==> src/rtl/iprf_wr_arb_pkg.sv <==
// Shared types and defaults for the integer PRF write-port arbiter.
// Optional statistics are enabled with the IPRF_WR_ARB_STATS_EN macro.
package iprf_wr_arb_pkg;

   localparam int unsigned PRF_TAG_W = 7;
   localparam int unsigned XLEN      = 32;
   localparam int unsigned ROB_ID_W  = 7;

   typedef struct packed {
      logic [PRF_TAG_W-1:0] prd;
      logic [XLEN-1:0]      data;
   } t_prf_wr_pkt;

   typedef struct packed {
      logic                valid;
      logic [ROB_ID_W-1:0] rob_id;
   } t_nuke_pkt;

   typedef enum logic {SRC_EX, SRC_MM} t_wr_arb_src;
   typedef enum logic {PRI_MM, PRI_EX} t_wr_arb_state;

   localparam int unsigned IPRF_WR_SKID_DEPTH   = 2;
   localparam int unsigned IPRF_WR_STARVE_LIMIT = 4;

   // Saturating 32-bit add for event counters
   function automatic logic [31:0] sat_add32(input logic [31:0] a, input logic [31:0] b);
      logic [32:0] sum;
      sum = {1'b0, a} + {1'b0, b};
      return sum[32] ? '1 : sum[31:0];
   endfunction

endpackage

==> src/rtl/iprf_wr_arb_if.sv <==
// Bundle of the exe/mem completion streams, ROB nuke and PRF write port.
// Statistics outputs exist only when IPRF_WR_ARB_STATS_EN is defined.
interface iprf_wr_arb_if;
   import iprf_wr_arb_pkg::*;

   logic        ex_valid_ex1;
   t_prf_wr_pkt ex_pkt_ex1;
   logic        ex_ready_ex1;
   logic        mm_valid_mm5;
   t_prf_wr_pkt mm_pkt_mm5;
   logic        mm_ready_mm5;
   t_nuke_pkt   nuke_rb1;
   logic        iprf_wr_valid_ro0;
   t_prf_wr_pkt iprf_wr_pkt_ro0;
`ifdef IPRF_WR_ARB_STATS_EN
   logic [31:0] stat_ex_grants;
   logic [31:0] stat_mm_grants;
   logic [31:0] stat_conflicts;
   logic [31:0] stat_starve;
   logic [31:0] stat_nuke_drops;
`endif

   modport master (
      output ex_valid_ex1, ex_pkt_ex1, mm_valid_mm5, mm_pkt_mm5, nuke_rb1,
      input  ex_ready_ex1, mm_ready_mm5, iprf_wr_valid_ro0, iprf_wr_pkt_ro0
`ifdef IPRF_WR_ARB_STATS_EN
      , input stat_ex_grants, stat_mm_grants, stat_conflicts, stat_starve, stat_nuke_drops
`endif
   );

   modport slave (
      input  ex_valid_ex1, ex_pkt_ex1, mm_valid_mm5, mm_pkt_mm5, nuke_rb1,
      output ex_ready_ex1, mm_ready_mm5, iprf_wr_valid_ro0, iprf_wr_pkt_ro0
`ifdef IPRF_WR_ARB_STATS_EN
      , output stat_ex_grants, stat_mm_grants, stat_conflicts, stat_starve, stat_nuke_drops
`endif
   );

endinterface

==> src/rtl/iprf_wr_arb_wr_skid_fifo.sv <==
// Small circular skid FIFO with push/pop/flush; head is the oldest entry.
module wr_skid_fifo #(
   parameter int unsigned DEPTH = 2,
   parameter type         PKT_T = logic [7:0]
) (
   input  logic                   clk,
   input  logic                   reset,
   input  logic                   flush,
   input  logic                   push,
   input  PKT_T                   push_pkt,
   input  logic                   pop,
   output PKT_T                   head,
   output logic [$clog2(DEPTH):0] count,
   output logic                   empty,
   output logic                   full
);

   localparam int unsigned PTR_W = $clog2(DEPTH);

   PKT_T             mem_q [DEPTH];
   logic [PTR_W-1:0] rd_ptr_q, wr_ptr_q;
   logic [PTR_W:0]   count_q;

   // Pointer and occupancy tracking; pointers wrap naturally (DEPTH is a power of 2)
   always_ff @(posedge clk) begin
      if (reset || flush) begin
         rd_ptr_q <= '0;
         wr_ptr_q <= '0;
         count_q  <= '0;
      end else begin
         if (push) wr_ptr_q <= wr_ptr_q + PTR_W'(1);
         if (pop)  rd_ptr_q <= rd_ptr_q + PTR_W'(1);
         case ({push, pop})
            2'b10:   count_q <= count_q + (PTR_W+1)'(1);
            2'b01:   count_q <= count_q - (PTR_W+1)'(1);
            default: count_q <= count_q;
         endcase
      end
   end

   // Storage needs no reset: entries are only read when counted as valid
   always_ff @(posedge clk) begin
      if (push) mem_q[wr_ptr_q] <= push_pkt;
   end

   assign head  = mem_q[rd_ptr_q];
   assign count = count_q;
   assign empty = (count_q == '0);
   assign full  = (count_q == (PTR_W+1)'(DEPTH));

endmodule

==> src/rtl/iprf_wr_arb.sv <==
// Integer PRF write-port arbiter: mem has fixed priority, exe gets a forced
// win after repeated losses. Stats counters under IPRF_WR_ARB_STATS_EN.
module iprf_wr_arb
   import iprf_wr_arb_pkg::*;
#(
   parameter int unsigned SKID_DEPTH   = IPRF_WR_SKID_DEPTH,
   parameter int unsigned STARVE_LIMIT = IPRF_WR_STARVE_LIMIT
) (
   input logic          clk,
   input logic          reset,
   iprf_wr_arb_if.slave bus
);

   localparam int unsigned CNT_W    = $clog2(SKID_DEPTH) + 1;
   localparam int unsigned STARVE_W = $clog2(STARVE_LIMIT) + 1;
   localparam logic [STARVE_W-1:0] STARVE_MAX  = STARVE_W'(STARVE_LIMIT - 1);
   // A loss at this count brings the counter to STARVE_MAX and flips priority
   localparam logic [STARVE_W-1:0] STARVE_TRIG = STARVE_W'(STARVE_LIMIT - 2);

   logic             nuke;
   t_prf_wr_pkt      ex_head, mm_head, ex_cand_pkt, mm_cand_pkt;
   logic [CNT_W-1:0] ex_count, mm_count;
   logic             ex_empty, ex_full, mm_empty, mm_full;
   logic             ex_push_req, mm_push_req, ex_push, mm_push, ex_pop, mm_pop;
   logic             ex_cand, mm_cand, grant_valid, grant_ex, grant_mm, ex_lose;
   t_wr_arb_src      grant_src;
   t_wr_arb_state    state_q, state_d;
   logic [STARVE_W-1:0] starve_cnt_q, starve_cnt_d;
   logic             wr_valid_q;
   t_prf_wr_pkt      wr_pkt_q;
   logic             unused_sigs;

   assign nuke = bus.nuke_rb1.valid;

   assign bus.ex_ready_ex1 = !ex_full;
   assign bus.mm_ready_mm5 = !mm_full;

   // Inputs arriving during a nuke, or while not ready, are dropped
   assign ex_push_req = bus.ex_valid_ex1 & !ex_full & !nuke;
   assign mm_push_req = bus.mm_valid_mm5 & !mm_full & !nuke;

   // FIFO head if present, else same-cycle bypass of the incoming packet
   assign ex_cand     = !ex_empty | ex_push_req;
   assign mm_cand     = !mm_empty | mm_push_req;
   assign ex_cand_pkt = ex_empty ? bus.ex_pkt_ex1 : ex_head;
   assign mm_cand_pkt = mm_empty ? bus.mm_pkt_mm5 : mm_head;

   assign grant_ex = grant_valid & (grant_src == SRC_EX);
   assign grant_mm = grant_valid & (grant_src == SRC_MM);
   assign ex_lose  = ex_cand & !grant_ex;

   // A winning bypass candidate skips the FIFO entirely
   assign ex_pop  = grant_ex & !ex_empty;
   assign mm_pop  = grant_mm & !mm_empty;
   assign ex_push = ex_push_req & !(grant_ex & ex_empty);
   assign mm_push = mm_push_req & !(grant_mm & mm_empty);

   wr_skid_fifo #(.DEPTH(SKID_DEPTH), .PKT_T(t_prf_wr_pkt)) u_ex_fifo (
      .clk      (clk),
      .reset    (reset),
      .flush    (nuke),
      .push     (ex_push),
      .push_pkt (bus.ex_pkt_ex1),
      .pop      (ex_pop),
      .head     (ex_head),
      .count    (ex_count),
      .empty    (ex_empty),
      .full     (ex_full)
   );

   wr_skid_fifo #(.DEPTH(SKID_DEPTH), .PKT_T(t_prf_wr_pkt)) u_mm_fifo (
      .clk      (clk),
      .reset    (reset),
      .flush    (nuke),
      .push     (mm_push),
      .push_pkt (bus.mm_pkt_mm5),
      .pop      (mm_pop),
      .head     (mm_head),
      .count    (mm_count),
      .empty    (mm_empty),
      .full     (mm_full)
   );

   // Priority state and starvation counter register
   always_ff @(posedge clk) begin
      if (reset) begin
         state_q      <= PRI_MM;
         starve_cnt_q <= '0;
      end else begin
         state_q      <= state_d;
         starve_cnt_q <= starve_cnt_d;
      end
   end

   // Next priority state from the current grant outcome
   always_comb begin
      state_d      = state_q;
      starve_cnt_d = starve_cnt_q;
      if (nuke) begin
         state_d      = PRI_MM;
         starve_cnt_d = '0;
      end else begin
         unique case (state_q)
            PRI_MM: begin
               if (ex_lose) begin
                  if (starve_cnt_q != STARVE_MAX) starve_cnt_d = starve_cnt_q + STARVE_W'(1);
                  if (starve_cnt_q == STARVE_TRIG) state_d = PRI_EX;
               end else begin
                  starve_cnt_d = '0;
               end
            end
            PRI_EX: begin
               if (grant_ex || !ex_cand) begin
                  state_d      = PRI_MM;
                  starve_cnt_d = '0;
               end
            end
         endcase
      end
   end

   // Grant selection: one winner per cycle, none during a nuke
   always_comb begin
      grant_valid = 1'b0;
      grant_src   = SRC_MM;
      if (!nuke) begin
         if (ex_cand && mm_cand) begin
            grant_valid = 1'b1;
            grant_src   = (state_q == PRI_EX) ? SRC_EX : SRC_MM;
         end else if (ex_cand) begin
            grant_valid = 1'b1;
            grant_src   = SRC_EX;
         end else if (mm_cand) begin
            grant_valid = 1'b1;
            grant_src   = SRC_MM;
         end
      end
   end

   // Registered PRF write; packet holds its last value on idle cycles
   always_ff @(posedge clk) begin
      if (reset) begin
         wr_valid_q <= 1'b0;
         wr_pkt_q   <= '0;
      end else begin
         wr_valid_q <= grant_valid;
         if (grant_valid) wr_pkt_q <= grant_ex ? ex_cand_pkt : mm_cand_pkt;
      end
   end

   assign bus.iprf_wr_valid_ro0 = wr_valid_q;
   assign bus.iprf_wr_pkt_ro0   = wr_pkt_q;

`ifdef SIMULATION
   // Valid while not ready violates the handshake; the packet is dropped
   always_ff @(posedge clk) begin
      if (!reset && bus.ex_valid_ex1 && ex_full) $error("iprf_wr_arb: ex push while full");
      if (!reset && bus.mm_valid_mm5 && mm_full) $error("iprf_wr_arb: mm push while full");
   end
`endif

`ifdef IPRF_WR_ARB_STATS_EN
   logic [31:0] stat_ex_q, stat_mm_q, stat_conf_q, stat_starve_q, stat_nuke_q;

   // Saturating event counters
   always_ff @(posedge clk) begin
      if (reset) begin
         stat_ex_q     <= '0;
         stat_mm_q     <= '0;
         stat_conf_q   <= '0;
         stat_starve_q <= '0;
         stat_nuke_q   <= '0;
      end else begin
         if (grant_ex) stat_ex_q <= sat_add32(stat_ex_q, 32'd1);
         if (grant_mm) stat_mm_q <= sat_add32(stat_mm_q, 32'd1);
         if (!nuke && ex_cand && mm_cand) stat_conf_q <= sat_add32(stat_conf_q, 32'd1);
         if (state_q == PRI_MM && state_d == PRI_EX) begin
            stat_starve_q <= sat_add32(stat_starve_q, 32'd1);
         end
         if (nuke) stat_nuke_q <= sat_add32(stat_nuke_q, 32'(ex_count) + 32'(mm_count));
      end
   end

   assign bus.stat_ex_grants  = stat_ex_q;
   assign bus.stat_mm_grants  = stat_mm_q;
   assign bus.stat_conflicts  = stat_conf_q;
   assign bus.stat_starve     = stat_starve_q;
   assign bus.stat_nuke_drops = stat_nuke_q;
`endif

   assign unused_sigs = ^{bus.nuke_rb1.rob_id, ex_count, mm_count};

endmodule

==> src/flat_wrapper.sv <==
// flat-port wrapper written by rule: the top's interface ports become plain ports
module iprf_wr_arb_flat import iprf_wr_arb_pkg::*;
#(
   parameter int unsigned SKID_DEPTH   = IPRF_WR_SKID_DEPTH,
   parameter int unsigned STARVE_LIMIT = IPRF_WR_STARVE_LIMIT
)
  (clk, reset, bus_ex_valid_ex1, bus_ex_pkt_ex1, bus_mm_valid_mm5, bus_mm_pkt_mm5, bus_nuke_rb1, bus_ex_ready_ex1, bus_mm_ready_mm5, bus_iprf_wr_valid_ro0, bus_iprf_wr_pkt_ro0);
  iprf_wr_arb_if bus_i ();
  input logic clk;
  input logic reset;
  input wire logic [$bits(bus_i.ex_valid_ex1)-1:0] bus_ex_valid_ex1;
  input wire logic [$bits(bus_i.ex_pkt_ex1)-1:0] bus_ex_pkt_ex1;
  input wire logic [$bits(bus_i.mm_valid_mm5)-1:0] bus_mm_valid_mm5;
  input wire logic [$bits(bus_i.mm_pkt_mm5)-1:0] bus_mm_pkt_mm5;
  input wire logic [$bits(bus_i.nuke_rb1)-1:0] bus_nuke_rb1;
  output wire logic [$bits(bus_i.ex_ready_ex1)-1:0] bus_ex_ready_ex1;
  output wire logic [$bits(bus_i.mm_ready_mm5)-1:0] bus_mm_ready_mm5;
  output wire logic [$bits(bus_i.iprf_wr_valid_ro0)-1:0] bus_iprf_wr_valid_ro0;
  output wire logic [$bits(bus_i.iprf_wr_pkt_ro0)-1:0] bus_iprf_wr_pkt_ro0;
  assign bus_i.ex_valid_ex1 = bus_ex_valid_ex1;
  assign bus_i.ex_pkt_ex1 = bus_ex_pkt_ex1;
  assign bus_i.mm_valid_mm5 = bus_mm_valid_mm5;
  assign bus_i.mm_pkt_mm5 = bus_mm_pkt_mm5;
  assign bus_i.nuke_rb1 = bus_nuke_rb1;
  assign bus_ex_ready_ex1 = bus_i.ex_ready_ex1;
  assign bus_mm_ready_mm5 = bus_i.mm_ready_mm5;
  assign bus_iprf_wr_valid_ro0 = bus_i.iprf_wr_valid_ro0;
  assign bus_iprf_wr_pkt_ro0 = bus_i.iprf_wr_pkt_ro0;
  iprf_wr_arb #(.SKID_DEPTH(SKID_DEPTH), .STARVE_LIMIT(STARVE_LIMIT)) u_core (.clk(clk), .reset(reset), .bus(bus_i));
endmodule
==> config.mk <==
export PLATFORM = ihp-sg13g2
export DESIGN_NAME = iprf_wr_arb_flat
export DESIGN_NICKNAME = d
export VERILOG_FILES = /design/src/rtl/iprf_wr_arb_pkg.sv /design/src/rtl/iprf_wr_arb_if.sv /design/src/rtl/iprf_wr_arb_wr_skid_fifo.sv /design/src/rtl/iprf_wr_arb.sv /design/src/flat_wrapper.sv
export SDC_FILE = /design/constraint.sdc
export NUM_CORES = 1
export LEC_CHECK = 0
export ABC_AREA = 1
export BUFFER_PORTS_ARGS = -buffer_cell sg13g2_buf_2
export CORE_ASPECT_RATIO = 2
export CORE_MARGIN = 25
export CORE_UTILIZATION = 50
export DETAILED_ROUTE_END_ITERATION = 16
export PLACE_DENSITY = 0.71
export SYNTH_ARGS = -nofsm -noshare
export SYNTH_HDL_FRONTEND = slang
export SYNTH_SLANG_ARGS = --single-unit
==> constraint.sdc <==
create_clock -name clk -period 1.3 [get_ports clk]
set_input_delay 0.195 -clock clk [delete_from_list [all_inputs] [get_ports clk]]
set_output_delay 0.195 -clock clk [all_outputs]
set_load 0.01 [all_outputs]
==> results.sh <==
export IMPL_p_int_mw=14.6
export IMPL_cts_tree="built"
export IMPL_crit_buf_inv=4
export IMPL_fp_row_count=72
export IMPL_slew_viol_final=0
export IMPL_clockBufferDepth=3
export IMPL_nWellTaps=0
export IMPL_port_buffers=124
export IMPL_crit_path_start_kind="flop"
export IMPL_layout_setup_ws_ns=-0.0787
export IMPL_pwr_share_clk_pct=30.1
export IMPL_cp_slowest_cell="dfrbpq_2"
export IMPL_critical_path_top_delay_family="simple AND/OR/NAND/NOR gates"
export IMPL_remaining_drc_errors=0
export IMPL_antenna_found_initial=0
export IMPL_finalClockSkew_ns=0.0134
export IMPL_syn_avg_cell_area_um2=15.4
export IMPL_grt_pass1_wl_um=62300
export IMPL_fin_util_pct=68.6
export IMPL_final_cell_area_um2=25500
export IMPL_nets=1788
export IMPL_yosysTopAreaCellShare_pct=54.9
export IMPL_track_usage_pct=8.97
export IMPL_dpl_cell_area_um2=22800
export IMPL_coreArea_um2=37100
export IMPL_synthTopCellsByArea="dfrbpq_1 (55%), nand2_1 (9.9%), a21oi_1 (9.0%), o21ai_1 (8.4%), inv_1 (2.8%)"
export IMPL_final_cells=1698
export IMPL_route_metal3_wl_um=16700
export IMPL_synth_seq_cells=210
export IMPL_vias=9613
export IMPL_die_w_um=187
export IMPL_final_hold_viol_count=0
export IMPL_drv_fanout=0
export IMPL_clock_latency_ns=0.31
export IMPL_drive_gt1_share_pct=19.1
export IMPL_placed_cells=1649
export IMPL_initial_utilization_pct=50.5
export IMPL_dr_pass1_iters=5
export IMPL_htree_levels=2
export IMPL_cts_buffers=32
export IMPL_routedWlPerCell_um=24.4
export IMPL_io_pins=132
export IMPL_rsz0062_at_grt="true"
export IMPL_cts_hold_buffers=0
export IMPL_crit_arrival_ns=1.54
export IMPL_post_route_period_util_pct=106
export IMPL_fillers=1832
export IMPL_numClockSinks=210
export IMPL_vias_per_cell=5.66
export IMPL_syn_to_final_growth_pct=35.7
export IMPL_yosysSeqAreaShare_pct=54.9
export IMPL_yosys_top_cells_count="nand2_1 (255), dfrbpq_1 (210), a21oi_1 (187), o21ai_1 (174), inv_1 (96)"
export IMPL_setup_viol=78
export IMPL_die_h_um=324
export IMPL_holdCritPathClass="in -> reg"
export IMPL_cp_end_kind="flop"
export IMPL_ys_types=27
export IMPL_grt_overflow=0
export IMPL_worstPathRequired_ns=1.46
export IMPL_die_area_um2=60500
export IMPL_p_switching_mw=3.30
export IMPL_synth_main_ff_cell="dfrbpq_1"
export IMPL_peakVddDrop_mv=15.4
export IMPL_combPwrFrac_pct=10.8
export IMPL_grt_pass1_vias=9500
export IMPL_synth_largest_area_cell="dfrbpq_1"
export IMPL_drv_cap=0
export IMPL_crit_fanout=8
export IMPL_status="complete, but fails checks"
export IMPL_hpwl_um=32100
export IMPL_fin_tns_setup_ns=-1.85
export IMPL_ant_nets=0
export IMPL_synthCells=1220
export IMPL_antenna_diode_count=0
export IMPL_route_metal4_wl_um=1910
export IMPL_clock_root_buffer="buf_8"
export IMPL_timing_fmax_mhz=725
export IMPL_cp_cell_sequence="nor2_2, nand2_2, nand2_2, nand3_1, buf_2, nand2_2, nand2_2, nand2_2, nand2b_2, buf_8, buf_16, buf_16, o21ai_1"
export IMPL_fin_crit_ns=1.38
export IMPL_p_leak_nw=905
export IMPL_critPathKind="reg -> reg"
export IMPL_wl_um=41400
export IMPL_max_slew_margin_pct=91.6
export IMPL_switching_share_pct=18.4
export IMPL_crit_path_frequent_cell="nand2_2"
export IMPL_wl_metal2_um=22800
export IMPL_ys_warn_count=1
export IMPL_syn_cell_area_um2=18800
export IMPL_slowest_delay_ns=0.19
export IMPL_yosysMostFrequentCell="nand2_1"
export IMPL_drtIter0Drc=588
export IMPL_failed_checks="negative setup slack"
export IMPL_grt_max_degree=9
export IMPL_seqPwrFrac_pct=59.1
export IMPL_power_density_nw_per_um2=704
export IMPL_worstMarginPinSlew_ns=0.211
export IMPL_clk_pin_slew_ns=0.03
export IMPL_place_congestion=0.481
[worst register-to-register path: stages, from the launching register on]
cell and delay [ns]:
dfrbpq_2 0.19, nor2_2 0.07, nand2_2 0.09, nand2_2 0.04
nand3_1 0.13, buf_2 0.12, nand2_2 0.04, nand2_2 0.05
nand2_2 0.04, nand2b_2 0.06, buf_8 0.10, buf_16 0.09
buf_16 0.08, o21ai_1 0.12
[cell type report]
class | count | area, um^2 | share of cell area [%]
clock buffer | 34 | 1430 | 5.63
inverter | 97 | 532 | 2.09
multi-input combinational | 821 | 7150 | 28.1
sequential | 210 | 10300 | 40.4
tie | 210 | 1520 | 5.99
timing repair buffer | 326 | 4530 | 17.8
[logic make-up (layout without fill, tap and decap cells)]
group	Yosys count	in the layout	share of synthesized area [%]
flops	210	210	54.9
simple gates	419	419	17.6
buf+inv	188	457	7.61
compound gates	399	399	19.7
other cells	1	210	0.0387
xor+xnor	2	2	0.155
mux	1	1	0.0968
[state kept, by name, summed over array words and instances, names as in the netlist, named ones only]
signal                        flops
u_core.u_ex_fifo.mem_q           78
u_core.u_ex_fifo.rd_ptr_q         1
u_core.u_ex_fifo.count            2
u_core.u_mm_fifo.wr_ptr_q         1
u_core.u_mm_fifo.mem_q           78
u_core.bus.iprf_wr_valid_ro0      1
u_core.u_ex_fifo.wr_ptr_q         1
u_core.starve_cnt_q               3
u_core.state_q                    1
u_core.u_mm_fifo.count            2
u_core.u_mm_fifo.rd_ptr_q         1
u_core.bus.iprf_wr_pkt_ro0       39
[stage by stage]
| step | hold WS [ns] | worst slack (ns) | power (mW) |
|---|---|---|---|
| 3_3_place_gp | 0.262 | -0.0848 | 12.3 |
| 3_5_place_dp | 0.263 | -0.243 | 12.4 |
| 4_1_cts | 0.0560 | -0.0249 | 17.8 |
| 5_1_grt | 0.0536 | -0.143 | 18.5 |
| 6_report | 0.0829 | -0.0787 | 17.9 |
| 2_1_floorplan | 0.238 | 0.115 | 11.6 |
[final timing paths]
check,cells after the start,slack (ns),startpoint,endpoint
hold / removal,3,0.08,bus_ex_pkt_ex1[20],u_core.bus.iprf_wr_pkt_ro0[20]$_SDFFE_PP0P_
setup / recovery,13,-0.08,u_core.u_mm_fifo.count[0]$_SDFFE_PP0P_,u_core.u_mm_fifo.mem_q[0][13]$_DFFE_PP_
setup reg to reg,13,-0.08,u_core.u_mm_fifo.count[0]$_SDFFE_PP0P_,u_core.u_mm_fifo.mem_q[0][13]$_DFFE_PP_
hold reg to reg,1,0.27,u_core.starve_cnt_q[2]$_SDFFE_PP0P_,u_core.state_q$_SDFF_PP0_
[power by group through the flow]
stage                     registers [mW]  logic, mW  clock network, mW
after CTS                           10.6       1.77               5.43
after global routing                10.7       2.18               5.66
after global placement              10.6       1.67                  0
after floorplan                     10.5       1.09                  0
after detailed placement            10.6       1.73                  0
final                               10.6       1.94               5.40
[routing by layer]
| layer | up-vias | GRT usage, % | share of wire [%] |
|---|---|---|---|
| Metal1 | 4995 | - | - |
| Metal5 | - | 0 | 0 |
| Metal2 | 4347 | 23.9 | 55 |
| Metal3 | 271 | 12.9 | 40 |
| Metal4 | 0 | 0.199 | 4.6 |
[layout by cell type (no fill, tap or decap), drive strengths merged, types with 40 or more instances in the layout]
master / n
buf: 360
dfrbpq: 210
nand3: 48
inv: 97
nor2b: 40
tiehi: 210
nand2: 261
nor2: 48
a21oi: 187
o21ai: 174
[timing repair]
item                       4_1_cts  5_1_grt
setup buffers                    9       10
gates resized for setup          7      114
setup endpoints to repair       63      165
gates cloned                     0        0
pin swaps                        3       20
Note: power is estimated with default switching activity, not from simulation.
